[src/rtl/wb_master_pkg.sv]
// Shared types for the Wishbone classic-cycle initiator: FSM states,
// the queued command record and the response record.
package wb_master_pkg;

  typedef enum logic [1:0] {
    IDLE = 2'd0,
    REQ  = 2'd1,
    GAP  = 2'd2,
    RESP = 2'd3
  } state_t;

  typedef struct packed {
    logic [31:0] addr;
    logic [31:0] wdata;
    logic        we;
  } cmd_t;

  typedef struct packed {
    logic [31:0] rdata;
    logic        err;
    logic        timeout;
  } rsp_t;

  localparam int CMD_W = $bits(cmd_t);

  function automatic rsp_t make_rsp(input logic [31:0] rdata, input logic err,
                                    input logic timeout);
    rsp_t r;
    r.rdata   = rdata;
    r.err     = err;
    r.timeout = timeout;
    return r;
  endfunction

endpackage

[src/rtl/wb_cmd_fifo.sv]
// Synchronous command FIFO with full/empty flags. A push while full is
// dropped; push and pop on the same edge are legal at any occupancy.
module wb_cmd_fifo #(
  parameter int WIDTH = 65,
  parameter int DEPTH = 4
) (
  input  logic             clk,
  input  logic             rst,
  input  logic             push,
  input  logic [WIDTH-1:0] push_data,
  input  logic             pop,
  output logic [WIDTH-1:0] pop_data,
  output logic             full,
  output logic             empty
);

  localparam int AW = $clog2(DEPTH);
  localparam logic [AW:0] FULL_COUNT = (AW+1)'(DEPTH);

  logic [WIDTH-1:0] mem [DEPTH];
  logic [AW-1:0]    wr_ptr;
  logic [AW-1:0]    rd_ptr;
  logic [AW:0]      count;
  logic             do_push;
  logic             do_pop;

  assign full     = (count == FULL_COUNT);
  assign empty    = (count == '0);
  assign do_push  = push && !full;
  assign do_pop   = pop && !empty;
  assign pop_data = mem[rd_ptr];

  always_ff @(posedge clk) begin
    if (do_push) mem[wr_ptr] <= push_data;
  end

  // Power-of-two depth lets the pointers wrap by plain overflow.
  always_ff @(posedge clk or posedge rst) begin
    if (rst) begin
      wr_ptr <= '0;
      rd_ptr <= '0;
      count  <= '0;
    end else begin
      if (do_push) wr_ptr <= wr_ptr + AW'(1);
      if (do_pop)  rd_ptr <= rd_ptr + AW'(1);
      case ({do_push, do_pop})
        2'b10:   count <= count + (AW+1)'(1);
        2'b01:   count <= count - (AW+1)'(1);
        default: count <= count;
      endcase
    end
  end

endmodule

[src/rtl/wb_master_initiator.sv]
// Wishbone classic-cycle initiator: one bus cycle per queued command, with
// timeout abort, retry on err, and one response per command.
module wb_master_initiator
  import wb_master_pkg::*;
#(
  parameter int CMD_DEPTH      = 4,
  parameter int TIMEOUT_CYCLES = 16,
  parameter int MAX_RETRIES    = 2
) (
  input  logic        clk,
  input  logic        rst,
  input  logic        cmd_valid,
  output logic        cmd_ready,
  input  logic [31:0] cmd_addr,
  input  logic [31:0] cmd_wdata,
  input  logic        cmd_we,
  output logic        rsp_valid,
  input  logic        rsp_ready,
  output logic [31:0] rsp_rdata,
  output logic        rsp_err,
  output logic        rsp_timeout,
  output logic        wb_cyc_o,
  output logic        wb_stb_o,
  output logic        wb_we_o,
  output logic [31:0] wb_adr_o,
  output logic [31:0] wb_dat_o,
  input  logic [31:0] wb_dat_i,
  input  logic        wb_ack_i,
  input  logic        wb_err_i,
  output state_t      fsm_state
);

  localparam int WW = $clog2(TIMEOUT_CYCLES);
  localparam int RW = (MAX_RETRIES < 1) ? 1 : $clog2(MAX_RETRIES + 1);
  localparam logic [WW-1:0] WAIT_LAST = WW'(TIMEOUT_CYCLES - 1);
  localparam logic [RW-1:0] RETRY_MAX = RW'(MAX_RETRIES);

  // Handshakes: cmd is taken on an edge with cmd_valid && cmd_ready; a
  // response is consumed on an edge with rsp_valid && rsp_ready, and its
  // fields stay stable while rsp_valid waits for rsp_ready.

  state_t        state;
  cmd_t          cmd_in;
  cmd_t          head;
  rsp_t          rsp_q;
  logic          fifo_full;
  logic          fifo_empty;
  logic          fifo_pop;
  logic          cur_we;
  logic [WW-1:0] wait_cnt;
  logic [RW-1:0] retry_cnt;

  assign cmd_in.addr  = cmd_addr;
  assign cmd_in.wdata = cmd_wdata;
  assign cmd_in.we    = cmd_we;

  assign cmd_ready   = !fifo_full;
  assign fifo_pop    = (state == IDLE) && !fifo_empty;
  assign rsp_rdata   = rsp_q.rdata;
  assign rsp_err     = rsp_q.err;
  assign rsp_timeout = rsp_q.timeout;
  assign fsm_state   = state;

  wb_cmd_fifo #(
    .WIDTH (CMD_W),
    .DEPTH (CMD_DEPTH)
  ) u_fifo (
    .clk       (clk),
    .rst       (rst),
    .push      (cmd_valid && cmd_ready),
    .push_data (cmd_in),
    .pop       (fifo_pop),
    .pop_data  (head),
    .full      (fifo_full),
    .empty     (fifo_empty)
  );

  always_ff @(posedge clk or posedge rst) begin
    if (rst) begin
      state     <= IDLE;
      wb_cyc_o  <= 1'b0;
      wb_stb_o  <= 1'b0;
      wb_we_o   <= 1'b0;
      wb_adr_o  <= '0;
      wb_dat_o  <= '0;
      cur_we    <= 1'b0;
      wait_cnt  <= '0;
      retry_cnt <= '0;
      rsp_valid <= 1'b0;
      rsp_q     <= '0;
    end else begin
      case (state)
        IDLE: begin
          if (!fifo_empty) begin
            wb_adr_o  <= head.addr;
            wb_dat_o  <= head.wdata;
            wb_we_o   <= head.we;
            cur_we    <= head.we;
            wb_cyc_o  <= 1'b1;
            wb_stb_o  <= 1'b1;
            wait_cnt  <= '0;
            retry_cnt <= '0;
            state     <= REQ;
          end
        end

        REQ: begin
          // err beats ack; ack beats a timeout expiring on the same edge.
          if (wb_err_i) begin
            wb_cyc_o <= 1'b0;
            wb_stb_o <= 1'b0;
            wb_we_o  <= 1'b0;
            wait_cnt <= '0;
            if (retry_cnt < RETRY_MAX) begin
              retry_cnt <= retry_cnt + RW'(1);
              state     <= GAP;
            end else begin
              rsp_q     <= make_rsp('0, 1'b1, 1'b0);
              rsp_valid <= 1'b1;
              state     <= RESP;
            end
          end else if (wb_ack_i) begin
            wb_cyc_o  <= 1'b0;
            wb_stb_o  <= 1'b0;
            wb_we_o   <= 1'b0;
            rsp_q     <= make_rsp(cur_we ? '0 : wb_dat_i, 1'b0, 1'b0);
            rsp_valid <= 1'b1;
            state     <= RESP;
          end else if (wait_cnt == WAIT_LAST) begin
            wb_cyc_o  <= 1'b0;
            wb_stb_o  <= 1'b0;
            wb_we_o   <= 1'b0;
            rsp_q     <= make_rsp('0, 1'b1, 1'b1);
            rsp_valid <= 1'b1;
            state     <= RESP;
          end else begin
            wait_cnt <= wait_cnt + WW'(1);
          end
        end

        GAP: begin
          wait_cnt <= '0;
          wb_cyc_o <= 1'b1;
          wb_stb_o <= 1'b1;
          wb_we_o  <= cur_we;
          state    <= REQ;
        end

        RESP: begin
          if (rsp_ready) begin
            rsp_valid <= 1'b0;
            rsp_q     <= '0;
            state     <= IDLE;
          end
        end

        default: state <= IDLE;
      endcase
    end
  end

endmodule

[config.mk]
export PLATFORM = ihp-sg13g2
export DESIGN_NAME = wb_master_initiator
export DESIGN_NICKNAME = d
export VERILOG_FILES = /design/src/rtl/wb_master_pkg.sv /design/src/rtl/wb_cmd_fifo.sv /design/src/rtl/wb_master_initiator.sv
export SDC_FILE = /design/constraint.sdc
export NUM_CORES = 1
export LEC_CHECK = 0
export BUFFER_PORTS_ARGS = -buffer_cell sg13g2_buf_4
export CORE_ASPECT_RATIO = 1.75
export CORE_UTILIZATION = 52
export DETAILED_ROUTE_END_ITERATION = 8
export PLACE_DENSITY = 0.75
export REMOVE_ABC_BUFFERS = 1
export SETUP_SLACK_MARGIN = 0.3
export SLEW_MARGIN = 20
export SYNTH_ARGS = -nofsm -noshare
export SYNTH_HDL_FRONTEND = slang
export SYNTH_SLANG_ARGS = --single-unit
[constraint.sdc]
create_clock -name clk -period 2.7 [get_ports clk]
set_input_delay 0.54 -clock clk [delete_from_list [all_inputs] [get_ports clk]]
set_output_delay 0.54 -clock clk [all_outputs]
set_load 0.01 [all_outputs]
* After elaboration in Yosys (flattened, before gate mapping)
Memory sizes are Yosys's and may differ from the RTL's.
Cells that the tools add are included.
** Word-level totals
- Flip-flop bits (word level) :: 117
- Memory bits (writable) :: 260
- Output and inout port bits :: 105
- Memories :: 1
** Operators by class
- $add $sub $neg :: 6
- $lt $le $gt $ge :: 1
- Equal/unequal tests :: 15
- Multiplexer cells :: 39
- Bitwise logic cells :: 1
- Reduce and logical (&&, ||, !) cells :: 18
** Memory list
- u_fifo.mem :: depth 4, width 65, rd ports 1, clocked after Yosys merged registers in 0, write ports 1, line wb_cmd_fifo.sv:20 : logic [WIDTH-1:0] mem [DEPTH];
** Operator list (number)
- two-way mux 34 bit :: 5
- case mux 34 bit (2 select lines) :: 1
- two-way mux 32 bit :: 1
- two-way mux 2 bit :: 8
- two-way mux 4 bit :: 4
- two-way mux 1 bit :: 13
- case mux 4 bit (3 select lines) :: 1
- AND reduction 4 bit :: 3
- != test 3 bit (second input constant) :: 3
- != test 2 bit (second input constant) :: 4
- case mux 2 bit (4 select lines) :: 1
- adder 2 x 1 -> 2 bit (second input constant) :: 3
- equality test 2 bit (second input constant) :: 3
- case mux 1 bit (3 select lines) :: 2
- case mux 3 bit (2 select lines) :: 1
- AND reduction 3 bit :: 2
- nonzero test 2 bit :: 3
- adder 4 x 1 -> 4 bit (second input constant) :: 1
- equality test 2 x 1 -> 1 bit (second input constant) :: 2
- equality test 4 bit (second input constant) :: 1
- logical AND 1 bit :: 4
- != test 4 bit (second input constant) :: 1
- case mux 2 bit (2 select lines) :: 1
- adder 3 x 1 -> 3 bit (second input constant) :: 1
- other kinds (10) :: 11

* Depth between registers and ports, before layout
Gate-level depths: netlist of the first run.
- Depth after elaboration :: 6
- Depth in mapped cells :: 8

* Hierarchy
Synthesis of the first run repeated with hierarchy kept, for this count alone.
** Unflattened totals
- Cell total of the unflattened synthesis :: 1020
- Area, all modules :: 29939.3 um^2
** Modules (own cells, without submodules)
- wb_cmd_fifo :: times used 1, cells an instance 684, area each 21556.9 um^2, sequential area each 13080.0 um^2
- wb_master_initiator :: times used 1, cells an instance 336, area each 8382.4 um^2, sequential area each 5388.8 um^2

* Worst setup path before layout of the first run
Ideal clock, no wire load.
- Path kind :: input to register
- Start :: input wb_err_i
- End :: register rsp_q, in the netlist rsp_timeout
- Setup time :: 0.119 ns
- Arrival :: 1.264 ns
- Required time :: 2.581 ns
- Path slack :: 1.317 ns
- Stages :: 7
- Path buffers :: 3
- Cell sequence :: buf_2 nor2_2 a221oi_1 nor2b_2 buf_8 buf_16 a21o_1
** On the way
- Longest elaborated chain between the ends :: 2
** RTL lines
- start, declared :: line wb_master_initiator.sv:29 : input logic wb_err_i,
- != test 4 bit (no source line) (tied with other cells)
- AND reduction 4 bit (no source line) or case mux 34 bit (2 select lines) (tied branches)
- end signal, assigned :: line wb_master_initiator.sv:118 : rsp_q <= make_rsp('0, 1'b1, 1'b0);
- end signal, assigned :: line wb_master_initiator.sv:126 : rsp_q <= make_rsp(cur_we ? '0 : wb_dat_i, 1'b0, 1'b0);
- end signal, assigned :: line wb_master_initiator.sv:133 : rsp_q <= make_rsp('0, 1'b1, 1'b1);
- end, declared :: line wb_master_initiator.sv:45 : rsp_t rsp_q;
Several ways; a longest one is shown, not always the timed one.
A chain may end at the register's enable or synchronous reset.

* Worst setup path after layout of the first run
- Start :: register u_fifo.count[0]
- End :: register wb_adr_o[28]
** On the way
- Longest elaborated chain between the ends :: 3
** RTL lines
- start, declared :: line wb_cmd_fifo.sv:23 : logic [AW:0] count;
- start signal, assigned :: line wb_cmd_fifo.sv:47 : 2'b10: count <= count + (AW+1)'(1);
- start signal, assigned :: line wb_cmd_fifo.sv:48 : 2'b01: count <= count - (AW+1)'(1);
- start signal, assigned :: line wb_cmd_fifo.sv:49 : default: count <= count;
- logical NOT 3 bit :: line wb_cmd_fifo.sv:28 : assign empty = (count == '0);
- inverter 1 bit (no source line)
- AND reduction 2 bit (no source line)
- end signal, assigned :: line wb_master_initiator.sv:95 : wb_adr_o <= head.addr;
- end, declared :: line wb_master_initiator.sv:25 : output logic [31:0] wb_adr_o,
No other way between the ends.

==> results.toml, run 1 <==
[global_routing]
grt_pass1_wl_um = 75900
gr-usage-metal4_pct = 0.125
grt_antenna_before_repair = 0
busiest_layer = "Metal2"
grtUsagemetal3_pct = 13.3
grt_pass1_vias = 10100
grt_overflow = 0
grtUsagemetal2_pct = 22.3
grt_max_degree = 9
grt_usage_pct = 8.74

[finish]
design_area_sq_um = 36800
layout_common_cells = "377 x dfrbpq_1, 325 x mux2_1, 260 x tiehi, 213 x buf_4, 94 x buf_1"
post-route-util_pct = 65.2
final_common_cell = "dfrbpq_1"
fin_nets = 1663
antenna-diode-count = 0
drive_gt1_share_pct = 18.2
syn_to_final_growth_pct = 24.2

[route]
drt_iter0_markers = 361
wl_per_cell_um = 32.2
wl_um = 50200
firstDrtPassIters = 4
ant_nets = 0
avgViaCountPerCell = 5.80
drc = 0
via_count = 9044

[pwr]
power.density_nw_per_um2 = 623
ir_worst_vdd_v = 0.0174
power.leakage_nw = 1550
power_mw = 22.9

[floorplanning]
die_x_um = 216
start_util_pct = 52.5
n_tap_cell = 0
rows = 83
core_sq_um = 56500
fp.dieArea_sq_um = 75600
ioPinCount = 208
die_h_um = 351

[clock_tree]
cts_buffer_depth = 3
cts_setup_buffers = 0
clock_latency_ns = 0.28
cts_htree_levels = 3
cts_sinks = 377
cts_made_buffers = 57
cts_tree = "done"
clockRootBuffer = "buf_16"
cts_hold_buffers = 0
cts_resized = 0
clk_pin_slew_worst_paths_ns = 0.02

[setup_path]
critical-path-max-stage-delay_ns = 0.43
endpoint_kind = "flop"
critPathMaxFanout = 8
cp_data_required_time_ns = 2.85
path_buf_inv = 2
critPathKind = "flop to flop"
cp_cell_sequence = "nor3_2, nor2b_1, buf_4, buf_1, mux2_1"
crit_slowest_cell = "nor2b_1"
worstSetupStartpointType = "flop"
cpLargestDelayFamily = "simple AND/OR/NAND/NOR gates"
cp.arrival_ns = 1.83

[timing]
whs_ns = 0.289
finalCriticalPeriod_ns = 1.69
fin_ws_ns = 1.01
drv_fanout = 0
worstMarginPinSlew_ns = 0.523
final_max_slew_viol_count = 0
final-hold-violation-count = 0
finalSetupViolations = 0
period_share_pct = 62.5
max_slew_margin_pct = 79.1
rsz0062_at_grt = "no"
finalClockSkew_ns = 0.00705
timing.fmax_mhz = 593

[synth]
synthDominantCellAreaShare_pct = 62.3
synthTopCellsByArea = "dfrbpq_1 62%, mux2_1 20%, mux4_1 8.3%"
syn_area_sq_um = 29700
syn_inst = 1003
syn_area_per_cell_sq_um = 29.6
ys_seq_area_share_pct = 62.3
ys_warn_count = 1
netlist-cell-type-count = 34
synth_seq_cells = 377
synth_top_area_cell = "dfrbpq_1"

[flow_run]
drv_cap = 0

[placement]
dp_hpwl_um = 38800
portBuffers = 207
place_area_sq_um = 34200
gp_congestion = 0.483
detailedPlace.worstSlack_ns = 0.755

[worst_hold_path]
hp-class = "flop to flop"

[run_status]
status = "finished clean"
==> through the flow <==
stage	setup TNS [ns]	cells
2_1_floorplan	-111.08	1187
3_3_place_gp	0	1501
3_5_place_dp	0	1501
4_1_cts	0	1560
5_1_grt	0	1560
6_report	0	1560
==> final cells by class <==
cell class	instances	area, sq um
clock buffers	58	2630
fillers	2461	19600
flip-flops and latches	377	18500
tie cells	260	1890
repair buffers	314	3840
multi-input cells	540	9960
clock inverters	1	5.44
inverters	10	54.4
==> path summary, 6_finish.rpt <==
check / startpoint / endpoint / slack [ns] / cells past startpoint
max: u_fifo.count[0] / wb_adr_o[28] / 1.01 / 5
min: wait_cnt[3] / wait_cnt[3] / 0.29 / 2
max reg2reg: u_fifo.count[0] / wb_adr_o[28] / 1.01 / 5
min reg2reg: wait_cnt[3] / wait_cnt[3] / 0.29 / 2
max in group asynchronous: rst / wb_dat_o[23] / 1.43 / 5
min in group asynchronous: rst / rsp_rdata[29] / 0.59 / 2
==> state kept, by name (all words and copies together), names as in the netlist, 3 cells and up <==
signal	count
wb_dat_o	32
u_fifo.mem	260
u_fifo.count	3
wait_cnt	4
rsp_rdata	32
wb_adr_o	32
==> power breakdown <==
part	internal [mW]	switching, mW	total (mW)
logic	3.82	2.11	5.93
registers	11.3	0.998	12.3
clock network	3.12	1.58	4.70
==> worst register-to-register path: cells and delay by family, from the launching register on <==
family                 cells  stage delay (ns)
buffers and inverters      2             0.53
AND/OR/NAND/NOR            2             0.55
multiplexers               1             0.22
flip-flops                 1             0.26
==> cells by family after synthesis <==
group / after synthesis / share of synthesized area (%)
AOI/OAI and AO/OA: 65 / 2.50
muxes: 390 / 28.2
xor gates and xnor gates: 5 / 0.245
DFF: 377 / 62.3
buffers and inverters: 85 / 4.15
and+or+nand+nor: 80 / 2.59
other: 1 / 0.0245
==> cells in the mapped netlist <==
cell      number
nand3b_1       3
and3_1         4
nor4_2         1
o21ai_1       11
inv_1         10
mux2_1       325
nor2b_2        1
nand4_1        2
nand3_1        6
buf_1         18
nor2b_1        3
buf_4          8
mux4_1        65
and2_1        36
a21o_1        37
buf_16         3
or2_1          2
and4_2         1
nor3_1         5
tiehi          1
xnor2_1        4
nor2_2         1
dfrbpq_1     377
a21oi_1       13
a221oi_1       2
xor2_1         1
nor2_1         7
nor3_2         1
buf_2         20
nand2b_1       3
a21oi_2        1
nand2_1        4
buf_8         26
a22oi_1        1
==> metal layers <==
layer | routed length [um] | part of all wire [%]
Metal3 | 22000 | 44
Metal2 | 27500 | 55
Metal4 | 745 | 1.5
Metal5 | 0 | 0
No activity file was read; power rests on OpenSTA's default activity.
==> inputs of run 2 (changes only) <==
==> constraint.sdc (replaced) <==
create_clock -name clk -period 1.4 [get_ports clk]
set_input_delay 0.28 -clock clk [delete_from_list [all_inputs] [get_ports clk]]
set_output_delay 0.28 -clock clk [all_outputs]
set_load 0.01 [all_outputs]
==> run 2 against run 1 <==
Compared with the run above: final cell count increased by 4.3%; hold slack worse by 0.084 ns; sequential share of layout area shrank 2.4 points; final area increased by 5.2%; non-clock buffer count rose by 67; clock skew hardly changed; total power increased by 100%; critical path depth is 2 higher; sequential cell count unchanged; highest routed layer unchanged.
==> results.toml, run 2 (synthesized netlist as in run 1, its figures left out) <==
[placement]
gp_congestion = 0.481
dp_hpwl_um = 38200
detailedPlace.worstSlack_ns = 0.0680
portBuffers = 207

[clock_tree]
clk_pin_slew_worst_paths_ns = 0.02
cts_buffer_depth = 3
cts_sinks = 377
clockRootBuffer = "buf_16"
clock_latency_ns = 0.28
cts_tree = "done"
cts_made_buffers = 57
cts_htree_levels = 3
cts_hold_buffers = 0

[pwr]
swShare_pct = 20.3
ir_worst_vdd_v = 0.0162
switchingPower_mw = 9.35
power.density_nw_per_um2 = 1190
p_int_mw = 36.7
p_clk_share_pct = 19.8
p_seq_share_pct = 51.5
pwr-share-comb_pct = 28.7
power.leakage_nw = 1490

[floorplanning]
ioPinCount = 208
start_util_pct = 52.5
rows = 83
core_sq_um = 56500
fp.dieArea_sq_um = 75600
die_h_um = 351
n_tap_cell = 0
die_x_um = 216

[finish]
drive_gt1_share_pct = 24.2
antenna-diode-count = 0
layout_common_cells = "370 x dfrbpq_1, 325 x mux2_1, 260 x tiehi, 222 x buf_4, 75 x buf_16"
final_common_cell = "dfrbpq_1"
multiInputGateArea_sq_um = 9980
largest-register = "u_fifo.mem"
largest_reg_flops = 260
syn_to_final_growth_pct = 30.6
n_fill_cell = 2293
regArea_sq_um = 18500
fin_nets = 1730

[route]
drt_iter0_markers = 433
ant_nets = 0
wl_per_cell_um = 31.6
avgViaCountPerCell = 5.75
firstDrtPassIters = 4
via_count = 9358
wl_um = 51500
drc = 0

[timing]
fin_ws_ns = 0.287
period_share_pct = 79.5
finalSetupTns_ns = 0
max_slew_margin_pct = 90.7
finalCriticalPeriod_ns = 1.11
rsz0062_at_grt = "yes"
final-hold-violation-count = 0
finalSetupViolations = 0
drv_fanout = 0
worstMarginPinSlew_ns = 0.234
timing.fmax_mhz = 899
final_max_slew_viol_count = 0
finalClockSkew_ns = 0.00705

[run_status]
status = "finished clean"

[setup_path]
critPathKind = "flop to flop"
endpoint_kind = "flop"
path_buf_inv = 3
cp_cell_sequence = "buf_8, nand2b_2, nor4_2, buf_8, buf_4, and2_1, a21o_1"
path_depth = 7
crit_start = "fsm_state[1]"
critical-path-max-stage-delay_ns = 0.20
cp.arrival_ns = 1.27
r2r_cells = 7
cpLargestDelayFamily = "simple AND/OR/NAND/NOR gates"
ff2ff_setup_slack_ns = 0.29
crit_end = "rsp_rdata[12]"
r2r_end = "rsp_rdata[12]"
reg2reg_from = "fsm_state[1]"
cpMostUsedCell = "buf_8"
cp_data_required_time_ns = 1.55
crit_slowest_cell = "dfrbpq_1"
worstSetupStartpointType = "flop"
critPathMaxFanout = 8

[global_routing]
grt_antenna_before_repair = 0
gr-usage-metal4_pct = 0.0912
grtUsagemetal2_pct = 22.5
grt_pass1_wl_um = 76600
grt_overflow = 0
grt_usage_pct = 8.79
busiest_layer = "Metal2"
grt_max_degree = 9
grt_pass1_vias = 10300
grtUsagemetal3_pct = 13.4

[flow_run]
drv_cap = 0

[worst_hold_path]
hp-class = "input port to flop"
## run 2: repair_timing
item                                    4_1_cts  5_1_grt
setup buffers                                12       35
endpoints found under the setup margin      339      292
pin swaps                                     6       34
gates resized for setup                      78       60
## run 2: worst register-to-register path, stage by stage, from the launching register on
cell and delay [ns]:
dfrbpq_1 0.20, buf_8 0.10, nand2b_2 0.12, nor4_2 0.14
buf_8 0.13, buf_4 0.11, and2_1 0.11, a21o_1 0.09
## run 2: final cells by class
class                           count  share of cell area [%]
Clock buffer                       58                    6.79
Clock inverter                      1                  0.0141
Inverter                           10                   0.141
Multi-Input combinational cell    540                    25.8
Sequential cell                   377                    47.7
Tie cell                          260                    4.87
Timing Repair Buffer              381                    14.7
## run 2: power by group through the flow
stage                     Combinational [mW]  Sequential (mW)  Clock (mW)
after floorplan                         8.40             23.8           0
after global placement                  11.7             23.7           0
after detailed placement                11.8             23.9           0
after CTS                               12.5             23.8        9.18
after global routing                    14.1             24.2        9.55
final                                   13.2             23.7        9.10
## run 2: metrics by stage
stage	utilization (%)	total power [mW]	instance area, sq um	std cells	hold WS [ns]
finish	68.6	46.0	38700	1627	0.206
CTS	67.0	45.4	37800	1592	0.164
global route	68.6	47.8	38700	1627	0.160
floorplan	-	32.2	30400	1187	0.261
global placement	61.4	35.3	34700	1521	0.273
detailed placement	61.4	35.7	34700	1521	0.288
## run 2: worst min-delay path by stage
stage                        end          from  cells past startpoint
2_1_floorplan        wait_cnt[3]   wait_cnt[3]                      2
3_3_place_gp         wait_cnt[3]   wait_cnt[3]                      2
3_5_place_dp         wait_cnt[3]   wait_cnt[3]                      2
4_1_cts        u_fifo.mem[3][33]   cmd_addr[0]                      2
5_1_grt        u_fifo.mem[3][56]  cmd_addr[23]                      2
6_report       u_fifo.mem[2][64]  cmd_addr[31]                      2
## run 2: per-layer routing
metal | up-vias | routed length, um
Metal3 | 78 | 21800
Metal5 | - | 0
Metal4 | 0 | 467
Metal1 | 5031 | -
Metal2 | 4249 | 29200
==> inputs of run 3 (changes only) <==
--- a/config.mk
+++ b/config.mk
@@ -7,9 +7,9 @@
 export LEC_CHECK = 0
 export BUFFER_PORTS_ARGS = -buffer_cell sg13g2_buf_4
 export CORE_ASPECT_RATIO = 1.75
-export CORE_UTILIZATION = 52
+export CORE_UTILIZATION = 55
 export DETAILED_ROUTE_END_ITERATION = 8
-export PLACE_DENSITY = 0.75
+export PLACE_DENSITY = 0.76
 export REMOVE_ABC_BUFFERS = 1
 export SETUP_SLACK_MARGIN = 0.3
 export SLEW_MARGIN = 20
==> constraint.sdc (replaced) <==
create_clock -name clk -period 1.04 [get_ports clk]
set_input_delay 0.208 -clock clk [delete_from_list [all_inputs] [get_ports clk]]
set_output_delay 0.208 -clock clk [all_outputs]
set_load 0.01 [all_outputs]
==> run 3 against run 2 <==
Compared with the run above: clock skew rose by 0.0018 ns; total power increased by 48%; combinational power rose by 77%; worst setup slack got worse by 0.43 ns; first-iteration DRC count increased by 23%; fmax down 5.6%; final area increased by 11%; critical endpoint is now rsp_rdata[0]; the flow now finishes with violations (negative setup slack); largest cell class unchanged; non-clock buffer count is 120 higher; clock power rose by 35%; final cell count up 7.4%; critical path depth increased by 1; sequential cell count stayed put.
==> results.toml, run 3 (synthesized netlist as in run 1, its figures left out) <==
[run_status]
status = "finished, violations left"
violations = "negative setup slack"

[global_routing]
grt_overflow = 0
grt_antenna_before_repair = 0
grt_pass1_vias = 10900
grt_pass1_wl_um = 84500
grt_max_degree = 9
grt_usage_pct = 10.3

[floorplanning]
die_h_um = 342
fp.dieArea_sq_um = 72100
core_sq_um = 53000
start_util_pct = 56.0
n_tap_cell = 0
ioPinCount = 208
rows = 80
die_x_um = 211

[timing]
whs_ns = 0.133
finalClockSkew_ns = 0.00890
worstMarginPinSlew_ns = 0.251
drv_fanout = 0
final-hold-violation-count = 0
finalSetupViolations = 364
final_max_slew_viol_count = 0
finalSetupTns_ns = -17.21
rsz0062_at_grt = "yes"
timing.fmax_mhz = 848
fin_ws_ns = -0.139
period_share_pct = 113
max_slew_margin_pct = 90.0
finalCriticalPeriod_ns = 1.18

[finish]
antenna-diode-count = 0
largest_reg_flops = 260
drive_gt1_share_pct = 31.8
fin_nets = 1850
syn_to_final_growth_pct = 44.8
layout_common_cells = "325 x mux2_1, 274 x dfrbpq_1, 260 x tiehi, 167 x buf_8, 129 x buf_1"
design_area_sq_um = 42900
final_common_cell = "mux2_1"
n_fill_cell = 1584
largest-register = "u_fifo.mem"

[route]
drt_iter0_markers = 532
via_count = 10400
wl_um = 60300
ant_nets = 0
drc = 0
firstDrtPassIters = 5
wl_per_cell_um = 34.5
avgViaCountPerCell = 5.97

[placement]
place_area_sq_um = 36000
portBuffers = 207
dp_hpwl_um = 40100
gp_congestion = 0.536

[clock_tree]
clock_latency_ns = 0.28
cts_made_buffers = 57
cts_tree = "done"
clk_pin_slew_worst_paths_ns = 0.03
cts_buffer_depth = 3
clockRootBuffer = "buf_16"
cts_hold_buffers = 0
cts_htree_levels = 3
cts_sinks = 377

[pwr]
power.density_nw_per_um2 = 1590
power.leakage_nw = 1160
ir_worst_vdd_v = 0.0422

[setup_path]
cp_data_required_time_ns = 1.19
cp_cell_sequence = "buf_8, nand2b_2, buf_2, a221oi_1, nor2b_2, buf_8, buf_16, a21o_1"
cpMostUsedCell = "buf_8"
crit_slowest_cell = "dfrbpq_2"
critPathMaxFanout = 8
cp.arrival_ns = 1.33
critPathKind = "flop to flop"
endpoint_kind = "flop"
worstSetupStartpointType = "flop"
critical-path-max-stage-delay_ns = 0.19

[flow_run]
drv_cap = 0

[worst_hold_path]
hp-class = "input port to flop"
-- run 3: cell count changes in the layout (fill, tap and decap cells not counted), moves of 5 or more --
cell,before,now
buf_2,39,25
a21oi_1,12,7
buf_8,37,167
a21oi_2,2,7
buf_4,222,116
dfrbpq_2,7,103
buf_1,66,129
buf_16,75,122
dfrbpq_1,370,274
-- run 3: path summary, 6_finish.rpt --
path	endpoint	startpoint	slack [ns]	depth (start not counted)
max in group asynchronous	wb_adr_o[22]	rst	0.44	4
max reg2reg	rsp_rdata[0]	fsm_state[1]	-0.14	8
min	u_fifo.mem[3][62]	cmd_addr[29]	0.13	2
max	rsp_rdata[0]	fsm_state[1]	-0.14	8
min reg2reg	u_fifo.mem[1][54]	u_fifo.mem[1][54]	0.31	1
min in group asynchronous	wb_adr_o[29]	rst	0.28	3
-- run 3: cell type report --
class                   count  area [sq um]  area share [%]
flip-flops and latches    377         18700            43.4
repair buffers            501          9690            22.6
clock buffers              58          2630            6.13
inverters                  10          54.4           0.127
multi-input cells         540         10000            23.3
tie cells                 260          1890            4.39
clock inverters             1          5.44          0.0127
-- run 3: stage by stage --
stage | util [%] | std cells | worst slack (ns) | power, mW
floorplan | - | 1187 | -2.23 | 42.4
global placement | 68.0 | 1567 | -0.212 | 49.3
CTS | 78.1 | 1692 | -0.0548 | 65.7
detailed placement | 68.0 | 1567 | -0.231 | 49.8
global route | 81.1 | 1747 | -0.174 | 70.6
finish | 81.1 | 1747 | -0.139 | 68.3
-- run 3: critical path: cells and delay by family (launching register included) --
family / cells / cell delay, ns
compound gates: 2 / 0.27
buf+inv: 4 / 0.37
flops: 1 / 0.19
simple gates: 2 / 0.21
-- run 3: timing repair --
| action | CTS | global route |
|---|---|---|
| resized for setup | 250 | 153 |
| gates cloned | 0 | 0 |
| setup endpoints to repair | 481 | 482 |
| setup buffers | 66 | 55 |
| pin swaps | 62 | 17 |
-- run 3: report_power, final --
group	switching, mW	internal [mW]	total, mW
clock	4.22	8.11	12.3
sequential	2.98	29.7	32.7
combinational	7.14	16.1	23.3
-- run 3: metal layers --
layer   wire (um)  global-route usage, %
Metal5          0                      0
Metal4       1860                  0.245
Metal3      23300                   14.5
Metal2      35200                   27.9
